File: config.mk
export PLATFORM = ihp-sg13g2
export DESIGN_NAME = moore_seq_detect
export DESIGN_NICKNAME = d
export VERILOG_FILES = /design/src/rtl/moore_pkg.sv /design/src/rtl/seq_match_cnt.sv /design/src/rtl/moore_seq_detect.sv
export SDC_FILE = /design/constraint.sdc
export NUM_CORES = 1
export LEC_CHECK = 0
export BUFFER_PORTS_ARGS = -buffer_cell sg13g2_buf_2
export CAP_MARGIN = 15
export CORE_AREA = 22 22 85 88
export CTS_CLUSTER_SIZE = 5
export DETAILED_ROUTE_END_ITERATION = 10
export DIE_AREA = 0 0 107 110
export PLACE_DENSITY = 0.63
export RECOVER_POWER = 100
export SETUP_SLACK_MARGIN = 0.1
export SYNTH_ARGS = -nofsm -noshare
export SYNTH_HDL_FRONTEND = slang
export SYNTH_SLANG_ARGS = --single-unit
File: constraint.sdc
create_clock -name clk -period 2.4 [get_ports clk]
set_clock_uncertainty 0.1 [all_clocks]
set_input_delay 0.48 -clock clk [delete_from_list [all_inputs] [get_ports clk]]
set_output_delay 0.48 -clock clk [all_outputs]
set_load 0.05 [all_outputs]
File: src/rtl/moore_pkg.sv
// Shared definitions for the Moore sequence detector: state encoding constants
// and the combinational KMP fallback used by the next-state logic.
package moore_pkg;

    localparam int SEQ_PAT_W_MAX = 16;
    // Widest state encoding any legal PAT_W needs; narrower instances truncate.
    localparam int SEQ_STATE_W   = $clog2(SEQ_PAT_W_MAX + 2);

    // All-ones is IDLE so that state code k equals match length k.
    localparam logic [SEQ_STATE_W-1:0] SEQ_IDLE = '1;

    // Bit i of the pattern in receive order (i = 0 is the first bit received).
    function automatic logic seq_bit(
        input logic [SEQ_PAT_W_MAX-1:0] pattern,
        input logic [SEQ_STATE_W-1:0]   i,
        input logic [SEQ_STATE_W-1:0]   pat_w
    );
        return pattern[4'(int'(pat_w) - 1 - int'(i))];
    endfunction

    // Longest proper suffix of (first k pattern bits, bit_in) that is also a
    // pattern prefix.
    function automatic logic [SEQ_STATE_W-1:0] seq_fail(
        input logic [SEQ_PAT_W_MAX-1:0] pattern,
        input logic [SEQ_STATE_W-1:0]   k,
        input logic                     bit_in,
        input logic [SEQ_STATE_W-1:0]   pat_w
    );
        int                     kk;
        int                     pw;
        int                     idx;
        logic                   ok;
        logic                   s_bit;
        logic [SEQ_STATE_W-1:0] best;
        kk   = int'(k);
        pw   = int'(pat_w);
        best = '0;
        for (int len = 1; len <= SEQ_PAT_W_MAX; len++) begin
            if (len <= kk) begin
                ok = 1'b1;
                for (int j = 0; j < SEQ_PAT_W_MAX; j++) begin
                    if (j < len) begin
                        idx   = kk + 1 - len + j;
                        s_bit = (idx == kk) ? bit_in : pattern[4'(pw - 1 - idx)];
                        if (s_bit != pattern[4'(pw - 1 - j)]) ok = 1'b0;
                    end
                end
                if (ok) best = SEQ_STATE_W'(len);
            end
        end
        return best;
    endfunction

endpackage

File: src/rtl/seq_match_cnt.sv
// Saturating match counter; a clear request wins over a same-cycle increment.
module seq_match_cnt #(
    parameter int CNT_W = 8
) (
    input  logic             clk,
    input  logic             rst,
    input  logic             inc,
    input  logic             clr,
    output logic [CNT_W-1:0] cnt,
    output logic             sat
);

    assign sat = &cnt;

    always_ff @(posedge clk) begin
        if (rst || clr) begin
            cnt <= '0;
        end else if (inc && !sat) begin
            cnt <= cnt + CNT_W'(1);
        end
    end

endmodule

File: src/rtl/moore_seq_detect.sv
// Parametrised Moore sequence detector, MSB of PATTERN received first, with
// optional overlapping detection, input enable and saturating match counter.
//
// state  | meaning
// IDLE   | just out of reset; next edge always goes to M0, din ignored
// Mk     | last k received bits equal the first k pattern bits (0 <= k < PAT_W)
// M[W]   | full pattern seen; match = 1
module moore_seq_detect
    import moore_pkg::*;
#(
    parameter int               PAT_W   = 4,
    parameter logic [PAT_W-1:0] PATTERN = 4'b1011,
    parameter bit               OVERLAP = 1'b1,
    parameter int               CNT_W   = 8
) (
    input  logic             clk,
    input  logic             rst,
    input  logic             en,
    input  logic             din,
    input  logic             clr_cnt,
    output logic             match,
    output logic [CNT_W-1:0] match_cnt,
    output logic             cnt_sat
);

    localparam int                         STATE_W = $clog2(PAT_W + 2);
    localparam logic [STATE_W-1:0]         S_IDLE  = SEQ_IDLE[STATE_W-1:0];
    localparam logic [STATE_W-1:0]         S_M0    = '0;
    localparam logic [STATE_W-1:0]         S_FULL  = STATE_W'(PAT_W);
    localparam logic [SEQ_PAT_W_MAX-1:0]   PAT_EXT = SEQ_PAT_W_MAX'(PATTERN);
    localparam logic [SEQ_STATE_W-1:0]     PW      = SEQ_STATE_W'(PAT_W);

    logic [STATE_W-1:0]     state;
    logic [STATE_W-1:0]     state_next;
    logic [SEQ_STATE_W-1:0] state_ext;
    logic                   next_bit;
    logic                   first_bit;
    logic                   inc;

    always_comb begin
        state_ext  = SEQ_STATE_W'(state);
        next_bit   = seq_bit(PAT_EXT, state_ext, PW);
        first_bit  = seq_bit(PAT_EXT, '0, PW);
        state_next = state;
        if (state == S_IDLE) begin
            state_next = S_M0;
        end else if (en) begin
            if (state == S_FULL && !OVERLAP) begin
                // Non-overlapping: a completed match restarts from M0.
                state_next = (din == first_bit) ? STATE_W'(1) : S_M0;
            end else if (state != S_FULL && din == next_bit) begin
                state_next = state + STATE_W'(1);
            end else begin
                state_next = STATE_W'(seq_fail(PAT_EXT, state_ext, din, PW));
            end
        end
    end

    always_ff @(posedge clk) begin
        if (rst) begin
            state <= S_IDLE;
        end else begin
            state <= state_next;
        end
    end

    assign match = (state == S_FULL);
    assign inc   = en && (state_next == S_FULL);

    seq_match_cnt #(
        .CNT_W (CNT_W)
    ) u_cnt (
        .clk (clk),
        .rst (rst),
        .inc (inc),
        .clr (clr_cnt),
        .cnt (match_cnt),
        .sat (cnt_sat)
    );

endmodule

File: ihp-sg13g2_excerpts/config.mk
# Excerpt of ihp-sg13g2/config.mk
# A value set with ?= is a default, which the design's own settings replace.
export DONT_USE_CELLS += \
sg13g2_lgcp_1 \
sg13g2_sighold \
sg13g2_slgcp_1 \
sg13g2_dfrbp_2
export CORE_MARGIN ?= 17.5
export PLACE_DENSITY ?= 0.65
export MIN_ROUTING_LAYER    ?= Metal2
export MAX_ROUTING_LAYER    ?= Metal5
File: ihp-sg13g2_excerpts/tech.lef
# Excerpt of ihp-sg13g2/lef/sg13g2_tech.lef
LAYER Metal2
  TYPE ROUTING ;
  DIRECTION VERTICAL ;
  PITCH 0.48 ;
  WIDTH 0.20 ;
END Metal2
LAYER Metal3
  TYPE ROUTING ;
  DIRECTION HORIZONTAL ;
  PITCH 0.42 ;
  WIDTH 0.20 ;
END Metal3
LAYER Metal4
  TYPE ROUTING ;
  DIRECTION VERTICAL ;
  PITCH 0.48 ;
  WIDTH 0.20 ;
END Metal4
LAYER Metal5
  TYPE ROUTING ;
  DIRECTION HORIZONTAL ;
  PITCH 0.42 ;
  WIDTH 0.20 ;
END Metal5
# Excerpt of ihp-sg13g2/lef/sg13g2_stdcell.lef
SITE CoreSite
  CLASS CORE ;
  SIZE 0.48 BY 3.78 ;
END CoreSite
File: ihp-sg13g2_excerpts/setRC.tcl
# Excerpt of ihp-sg13g2/setRC.tcl
# Resistance in kohm and capacitance in pF, per um of wire. Final timing uses extracted values instead.
set_layer_rc -layer Metal2 -resistance 2.53519E-03 -capacitance 1.69121E-04
set_layer_rc -layer Metal3 -resistance 1.54329E-03 -capacitance 1.82832E-04
set_layer_rc -layer Metal4 -resistance 6.31424E-04 -capacitance 1.66454E-04
set_layer_rc -layer Metal5 -resistance 6.84051E-04 -capacitance 8.57431E-05
set_wire_rc -signal -resistance 2.07259E-03 -capacitance 1.73072E-04
set_wire_rc -clock -resistance 2.48603E-03 -capacitance 1.44812E-04
File: ihp-sg13g2_excerpts/cells.lib
/* Parts of the Liberty data used for synthesis and timing (excerpt, values as in the source).
   Cells: for some kinds of gate, the type with the most total area after synthesis of the first
   run. It also covers part of the worst setup path after synthesis of the first run. Some of that
   path's arcs have their delay table, with only the index points near the path's slews and loads.
   Further tables are examples, with their first few index points only. Other cells, attributes and
   tables are omitted. */
/* ihp-sg13g2/lib/sg13g2_stdcell_typ_1p20V_25C.lib */
library (sg13g2_stdcell_typ_1p20V_25C) {
  delay_model : table_lookup;
  capacitive_load_unit (1,pf);
  leakage_power_unit : "1pW";
  time_unit : "1ns";
  voltage_unit : "1V";
  nom_temperature : 25;
  nom_voltage : 1.2;
  operating_conditions (sg13g2_stdcell_typ_1p20V_25C) {
    process : 1;
    temperature : 25;
    voltage : 1.2;
  }
  power_lut_template (POWER_7x7ds1) {
    variable_1 : input_transition_time;
    variable_2 : total_output_net_capacitance;
  }
  lu_table_template (TIMING_DELAY_7x7ds1) {
    variable_1 : input_net_transition;
    variable_2 : total_output_net_capacitance;
  }
  power_lut_template (passive_POWER_7x1ds1) {
    variable_1 : input_transition_time;
  }
  cell (sg13g2_a21oi_1) {
    area : 9.072;
    cell_leakage_power : 114.477;
    pin (Y) {
      direction : "output";
      function : "!((A1*A2)+B1)";
      max_capacitance : 0.3;
    }
    pin (A1) {
      direction : "input";
      capacitance : 0.00301392;
    }
    pin (A2) {
      direction : "input";
      capacitance : 0.00304949;
    }
    pin (B1) {
      direction : "input";
      capacitance : 0.00287829;
    }
  }
  cell (sg13g2_buf_8) {
    area : 23.5872;
    cell_leakage_power : 692.69;
    pin (X) {
      direction : "output";
      function : "A";
      max_capacitance : 2.4;
      internal_power () {
        related_pin : "A";
        rise_power (POWER_7x7ds1) {
          index_1 ("0.0186, 0.0966");
          index_2 ("0.001, 0.1872, 0.312");
          values ( \
            "0.036906, 0.0411269, 0.0413404", \
            "0.036179, 0.0390997, 0.0401096" \
          );
        }
      }
    }
    pin (A) {
      direction : "input";
      capacitance : 0.00856578;
    }
  }
  cell (sg13g2_dfrbpq_1) {
    area : 48.9888;
    cell_leakage_power : 510.516;
    pin (Q) {
      direction : "output";
      function : "IQ";
      max_capacitance : 0.3;
      timing () {
        related_pin : "CLK";
        timing_sense : non_unate;
        timing_type : rising_edge;
        cell_rise (TIMING_DELAY_7x7ds1) {
          index_1 ("0.0186, 0.0966");
          index_2 ("0.0648, 0.108");
          values ( \
            "0.336742, 0.456284", \
            "0.374646, 0.494267" \
          );
        }
      }
    }
    pin (CLK) {
      direction : "input";
      capacitance : 0.00276968;
      internal_power () {
        rise_power (passive_POWER_7x1ds1) {
          index_1 ("0.0186, 0.0966, 0.174");
          values ( \
            "0.0110468, 0.0106605, 0.0106869" \
          );
        }
      }
    }
    pin (D) {
      direction : "input";
      capacitance : 0.00141962;
    }
    pin (RESET_B) {
      direction : "input";
      capacitance : 0.00508666;
    }
    ff (IQ,IQN) {
      clear : "RESET_B'";
      clocked_on : "CLK";
      next_state : "D";
    }
  }
  cell (sg13g2_nand3_1) {
    area : 9.072;
    pin (Y) {
      direction : "output";
      function : "!(A*B*C)";
      max_capacitance : 0.3;
      timing () {
        related_pin : "B";
        timing_sense : negative_unate;
        timing_type : combinational;
        cell_fall (TIMING_DELAY_7x7ds1) {
          index_1 ("0.174, 0.3294");
          index_2 ("0.001, 0.0234");
          values ( \
            "0.0964369, 0.254611", \
            "0.119542, 0.308527" \
          );
        }
      }
    }
    pin (A) {
      direction : "input";
      capacitance : 0.00287977;
    }
    pin (B) {
      direction : "input";
      capacitance : 0.00300949;
    }
    pin (C) {
      direction : "input";
      capacitance : 0.00297917;
    }
  }
  cell (sg13g2_nor3_1) {
    area : 9.072;
    pin (Y) {
      direction : "output";
      function : "!(A+B+C)";
      max_capacitance : 0.3;
      timing () {
        related_pin : "C";
        timing_sense : negative_unate;
        timing_type : combinational;
        cell_rise (TIMING_DELAY_7x7ds1) {
          index_1 ("0.0966, 0.174");
          index_2 ("0.0234, 0.039, 0.0648, 0.108");
          values ( \
            "0.28532, 0.42247, 0.648649, 1.02742", \
            "0.315647, 0.452484, 0.678887, 1.0568" \
          );
        }
      }
    }
    pin (A) {
      direction : "input";
      capacitance : 0.00301098;
    }
    pin (B) {
      direction : "input";
      capacitance : 0.00302226;
    }
    pin (C) {
      direction : "input";
      capacitance : 0.00289876;
    }
  }
  cell (sg13g2_o21ai_1) {
    area : 9.072;
    cell_leakage_power : 126.64;
    pin (Y) {
      direction : "output";
      function : "!((A1+A2)*B1)";
      max_capacitance : 0.3;
    }
    pin (A1) {
      direction : "input";
      capacitance : 0.00337155;
    }
    pin (A2) {
      direction : "input";
      capacitance : 0.0033406;
    }
    pin (B1) {
      direction : "input";
      capacitance : 0.00320963;
    }
  }
}
======== Cells and area after synthesis of the first run, for the excerpt's cell types ========
cells by type
  library cell                   count  total area (um2)
  dfrbpq_1                       11     538.9
  buf_8                          4      94.3
  a21oi_1                        9      81.6
  o21ai_1                        9      81.6
  nor3_1                         5      45.4
  nand3_1                        4      36.3
  types not in the excerpt (17)  49     450.0
  all cells                      91     1,328.1

======== Slew, load and delay along the worst setup path after synthesis of the first run ========
Ideal clock, no wire load.
start of the path
  path kind ............................... reg-to-output
  launch clock arrival .................... 0.0000 ns
arcs
  library cell  arc     edges       input transition (ns)  load (pF)  arc delay (ns)  output arrival (ns)
  dfrbpq_1      CLK->Q  rise->rise  0.0000                 0.0702     0.3427          0.3427
  nand3_1       B->Y    rise->fall  0.2908                 0.0079     0.1699          0.5126
  nor3_1        C->Y    fall->rise  0.1259                 0.0530     0.5566          1.0692
end of the path
  data arrival time ....................... 1.0692 ns
  data required time ...................... 1.8200 ns
  setup slack ............................. 0.7508 ns

==> results of run 1 <==
## layout make-up
cell class	count	area, um^2
Multi-Input combinational cell	66	633
Inverter	7	38.1
Sequential cell	11	539
Clock buffer	3	27.2
Clock inverter	1	5.44
Tie cell	11	79.8
Fill cell	276	2580
Timing Repair Buffer	19	142
## Yosys cell counts
| library cell | instances |
|---|---|
| nor2_1 | 5 |
| or2_1 | 3 |
| tiehi | 1 |
| nand3_1 | 4 |
| mux2_1 | 1 |
| a21o_1 | 1 |
| nor2b_1 | 2 |
| nor3_1 | 5 |
| and4_1 | 2 |
| a21oi_1 | 9 |
| nand4_1 | 6 |
| buf_8 | 4 |
| dfrbpq_1 | 11 |
| nand2_1 | 4 |
| inv_1 | 7 |
| buf_2 | 1 |
| and3_1 | 2 |
| a221oi_1 | 1 |
| buf_1 | 1 |
| nand2b_1 | 5 |
| and2_1 | 6 |
| nor2b_2 | 1 |
| o21ai_1 | 9 |
## per-layer routing
layer   routed length, um  global-route usage
Metal5                  0                   0
Metal4                108                   0
Metal3               1120              0.0494
Metal2               1200              0.0784
## critical path, cell delays in order (launching register included)
cell and delay, ns:
dfrbpq_1 0.26, nand3_1 0.17, nor3_1 0.18, buf_1 0.25
## report_power, final
group	switching [W]	total, W	internal (W)
logic	0.0000372	0.0000615	0.0000244
registers	0.00000476	0.000261	0.000256
clock network	0.0000407	0.0000671	0.0000263
## registers in the layout, summed over array words and instances, names as in the netlist
register   count
u_cnt.cnt      8
state          3
## placed cells by master, fill, tap and decap left out
cell type,netlist,final
tiehi,1,11
nor2_1,5,5
nor2b_2,1,1
buf_2,1,5
and4_1,2,2
nor2b_1,2,2
a21o_1,1,1
or2_1,3,3
a221oi_1,1,1
dfrbpq_1,11,11
nand2_1,4,4
nor3_1,5,5
buf_1,1,17
a21oi_1,9,9
and3_1,2,2
and2_1,6,6
nand4_1,6,6
mux2_1,1,1
o21ai_1,9,9
nand3_1,4,4
inv_1,7,8
nand2b_1,5,5
## through the flow
stage	power (W)	setup slack [ns]	area [um^2]	cells	utilization
after floorplan	0.000324	0.751	1400	101	-
after global placement	0.000325	1.01	1450	114	0.360
after detailed placement	0.000327	0.969	1450	114	0.360
after CTS	0.000393	0.822	1490	118	0.368
after global routing	0.000410	0.660	1460	118	0.362
final	0.000389	0.784	1460	118	0.362
## path summary, 6_finish.rpt
path | endpoint | slack (ns) | cells past startpoint
max | cnt_sat | 0.78 | 3
min | u_cnt.cnt[3] | 0.24 | 2
max reg2reg | u_cnt.cnt[1] | 1.15 | 6
min reg2reg | u_cnt.cnt[3] | 0.24 | 2
## logic make-up after synthesis
logic type,Yosys count,synth area share
compound gates,20,0.143
buf+inv,13,0.112
simple gates,45,0.320
mux,1,0.0137
flops,11,0.406
other cells,1,0.00546
==> metrics.yaml, run 1 <==
status: "complete, no violations"
p_leak_nw: 163
place_hpwl_um: 1930
tns_ns: 0
vdd_drop_max_v: 0.00151
clk_transition_reported_paths_ns: 0.07
min-delay-start: "u_cnt.cnt[3]"
critPathMaxFanout: 8
dr.pass1.iters: 4
first_global_vias: 649
io_buffers: 14
syn_avg_cell_area_um2: 14.6
post-route-period-util: 0.673
antenna_cells: 0
p_per_area_mw_per_mm2: 266
drtAntennaViolNets: 0
cts_buffer_depth: 2
post-cts-setup-buffers: 0
drc_errors: 0
crit_type: "flip-flop to primary output"
netlist-cell-type-count: 23
initial_core_util: 0.329
worstHoldPathType: "flip-flop to flip-flop"
grt_pass1_wl_um: 3960
fp.dieArea_mm2: 0.0118
die_h_um: 110
crit_start: "u_cnt.cnt[5]"
slew_viol_final: 0
ys_top_cells_by_area: "dfrbpq_1 (41%), buf_8 (7.1%), a21oi_1 (6.1%)"
syn_area_mm2: 0.00133
worst_pin_slew_ns: 0.231
tapCellCount: 0
cts-hold-fix-buffers: 0
gp_congestion: 0.483
die_w_um: 107
fmax_mhz: 619
crit_arrival_ns: 1.04
ys_ff_latch: 11
yosysTopAreaCellShare: 0.406
cts_buffers: 3
drv_fanout: 0
num_vias: 680
crit_path_end_kind: "primary output"
cts_htree_levels: 1
layout-drive-gt1-share: 0.0508
cts.sinks: 11
synthCells: 91
area_delta_synth_final_pct: 10.2
clock-root-buffer: "buf_2"
maxCapViolCount: 0
drt-initial-drc-count: 100
grt_max_degree: 9
netlist.top_cell.by_area: "dfrbpq_1"
hold_ws_ns: 0.238
cts_tree: "done"
grt_util_all_layers: 0.0312
drt-wirelength-per-cell_um: 20.6
core_area_mm2: 0.00404
period_needed_ns: 1.62
cp.required_ns: 1.82
row_count: 17
rsz0062_at_grt: "false"
wirelength_um: 2430
grt_overflow: 0
slew_headroom: 0.908
yosysSeqAreaShare: 0.406
pin_count: 15
yosys_warnings: 1
hold_violations: 0
cp-start-kind: "flip-flop"
clock_latency_ns: 0.17
reg2reg_from: "state[1]"
ctsResizeCount: 0
antenna_found_initial: 0
finalSetupViolCount: 0
vias_per_cell: 5.76
finalNetCount: 124
Power figures use the tool's default switching activity.
==> inputs of run 2 (changes only) <==
clock period = 1.61 ns   (was 2.4 ns; I/O delays follow)
==> run 2 against run 1 <==
Effect of this change: count of clock-buffer cells in the layout did not move; combinational power rose by 50%; sequential power rose by 49%.
==> metrics.yaml, run 2 (synthesized netlist as in run 1, its figures left out) <==
status: "complete, no violations"
slew_viol_final: 0  # unchanged
cts-hold-fix-buffers: 0  # unchanged
p_per_area_mw_per_mm2: 393  # +48%
drv_fanout: 0  # unchanged
row_count: 17  # unchanged
cts_tree: "done"
hold_violations: 0  # unchanged
period_needed_ns: 1.38
cts_buffer_depth: 2  # unchanged
fmax_mhz: 724
cp.required_ns: 1.19  # -0.63 ns
wl_metal2_um: 1140  # -5.0%
tapCellCount: 0  # unchanged
crit_start: "u_cnt.cnt[5]"
rrSetupSlack_ns: 0.43  # -0.72 ns
drtAntennaViolNets: 0  # unchanged
gp_congestion: 0.477  # -1.1%
grt_util_all_layers: 0.0305  # -0.000719
top_layer_used: "Metal4"
final_common_cell: "buf_1"
cpMaxStageDelayCell: "dfrbpq_1"
largestRegisters: "u_cnt.cnt x8, state x3"
cts_htree_levels: 1  # unchanged
antenna_cells: 0  # unchanged
crit_chain: "nand3_1 -> nor3_2 -> buf_1"
cts.sinks: 11  # unchanged
first_global_vias: 697  # +7.4%
crit_path_end_kind: "primary output"
largest_register_ffs: 8  # unchanged
die_w_um: 107  # unchanged
grt_overflow: 0  # unchanged
multi_input_area_um2: 637  # +0.57%
seqCellArea_um2: 539  # unchanged
vias_per_cell: 5.71  # -0.88%
initial_core_util: 0.329  # unchanged
clock-root-buffer: "buf_2"
critPathMaxFanout: 8  # unchanged
cts_buffers: 3  # unchanged
post-cts-setup-buffers: 0  # unchanged
design_power_total_w: 0.000578  # +48%
n_fill_cell: 277  # +0.36%
post-route-period-util: 0.857
antenna_found_initial: 0  # unchanged
drt-wirelength-per-cell_um: 19.7  # -4.3%
cp-start-kind: "flip-flop"
drt-initial-drc-count: 59  # -41%
area_delta_synth_final_pct: 10.8
core_area_mm2: 0.00404  # unchanged
finalNetCount: 124  # unchanged
reg2reg_from: "state[0]"
place_hpwl_um: 1910  # -0.94%
dr.pass1.iters: 4  # unchanged
r2r_cells: 5  # -1
die_h_um: 110  # unchanged
p_leak_nw: 162  # -0.41%
grt_pass1_wl_um: 3970  # +0.18%
worstHoldPathType: "input pin to flip-flop"
layout-drive-gt1-share: 0.0678  # +0.0169
max_stage_delay_ns: 0.26  # about the same
fp.dieArea_mm2: 0.0118  # unchanged
worst_pin_slew_ns: 0.229  # -0.00257 ns
final_cell_mix: "buf_1 (15), dfrbpq_1 (11), tiehi (11), a21oi_1 (9), o21ai_1 (9)"
top_register: "u_cnt.cnt"
crit_type: "flip-flop to primary output"
clock_latency_ns: 0.17  # about the same
grt_max_degree: 9  # unchanged
reg2reg_to: "u_cnt.cnt[1]"
num_vias: 674  # -0.88%
worstSetupEndpoint: "cnt_sat"
io_buffers: 14  # unchanged
vdd_drop_max_v: 0.00283  # +88%
wl_metal4_um: 64  # -41%
rsz0062_at_grt: "false"
wirelength_um: 2330  # -4.3%
pin_count: 15  # unchanged
tns_ns: 0  # unchanged
ctsResizeCount: 0  # unchanged
drc_errors: 0  # unchanged
slew_headroom: 0.909  # +0.00103
dr_wl_metal3_um: 1120  # -0.18%
maxCapViolCount: 0  # unchanged
crit_arrival_ns: 0.96  # -0.08 ns
clk_transition_reported_paths_ns: 0.07  # about the same
finalSetupViolCount: 0  # unchanged
-- run 2: changes by cell type in the layout (fill, tap and decap cells not counted) --
cell	delta
nor3_2	+1
nor2b_2	-1
buf_2	+2
buf_1	-2
nor2b_1	+1
nor3_1	-1
-- run 2: final cells by class --
cell class                      count  area share
Tie cell                           11      0.0543
Clock buffer                        3      0.0185
Sequential cell                    11       0.366
Clock inverter                      1     0.00370
Multi-Input combinational cell     66       0.433
Inverter                            7      0.0259
Timing Repair Buffer               19      0.0986
-- run 2: critical path: cells and delay by family (launching register included) --
family	cells	cell delay (ns)
buffers and inverters	1	0.24
DFF	1	0.26
and+or+nand+nor	2	0.29
-- run 2: worst min path at each step --
stage                 start  cells after the start           end
2_1_floorplan      state[1]                      3      state[2]
3_3_place_gp   u_cnt.cnt[2]                      2  u_cnt.cnt[2]
3_5_place_dp   u_cnt.cnt[2]                      2  u_cnt.cnt[2]
4_1_cts                 rst                      2      state[1]
5_1_grt                 rst                      2      state[1]
6_report                rst                      2      state[1]
-- run 2: routing by layer --
metal | vias up | global-route usage
Metal1 | 364 | -
Metal2 | 292 | 0.0735
Metal3 | 18 | 0.0506
Metal4 | 0 | 0
Metal5 | - | 0
-- run 2: per-stage QoR --
stage,instance area (um^2),std cells,util,hold WS [ns],setup slack [ns]
2_1_floorplan,1410,101,-,0.286,0.286
3_3_place_gp,1460,114,0.361,0.220,0.371
6_report,1470,118,0.364,0.233,0.230
5_1_grt,1470,118,0.364,0.230,0.136
4_1_cts,1490,118,0.370,0.226,0.272
3_5_place_dp,1460,114,0.361,0.224,0.328
-- run 2: power breakdown --
group	switching [W]	internal (W)	total, W
combinational	0.0000567	0.0000352	0.0000920
sequential	0.00000593	0.000382	0.000388
clock	0.0000593	0.0000392	0.0000986
total	0.000122	0.000456	0.000578
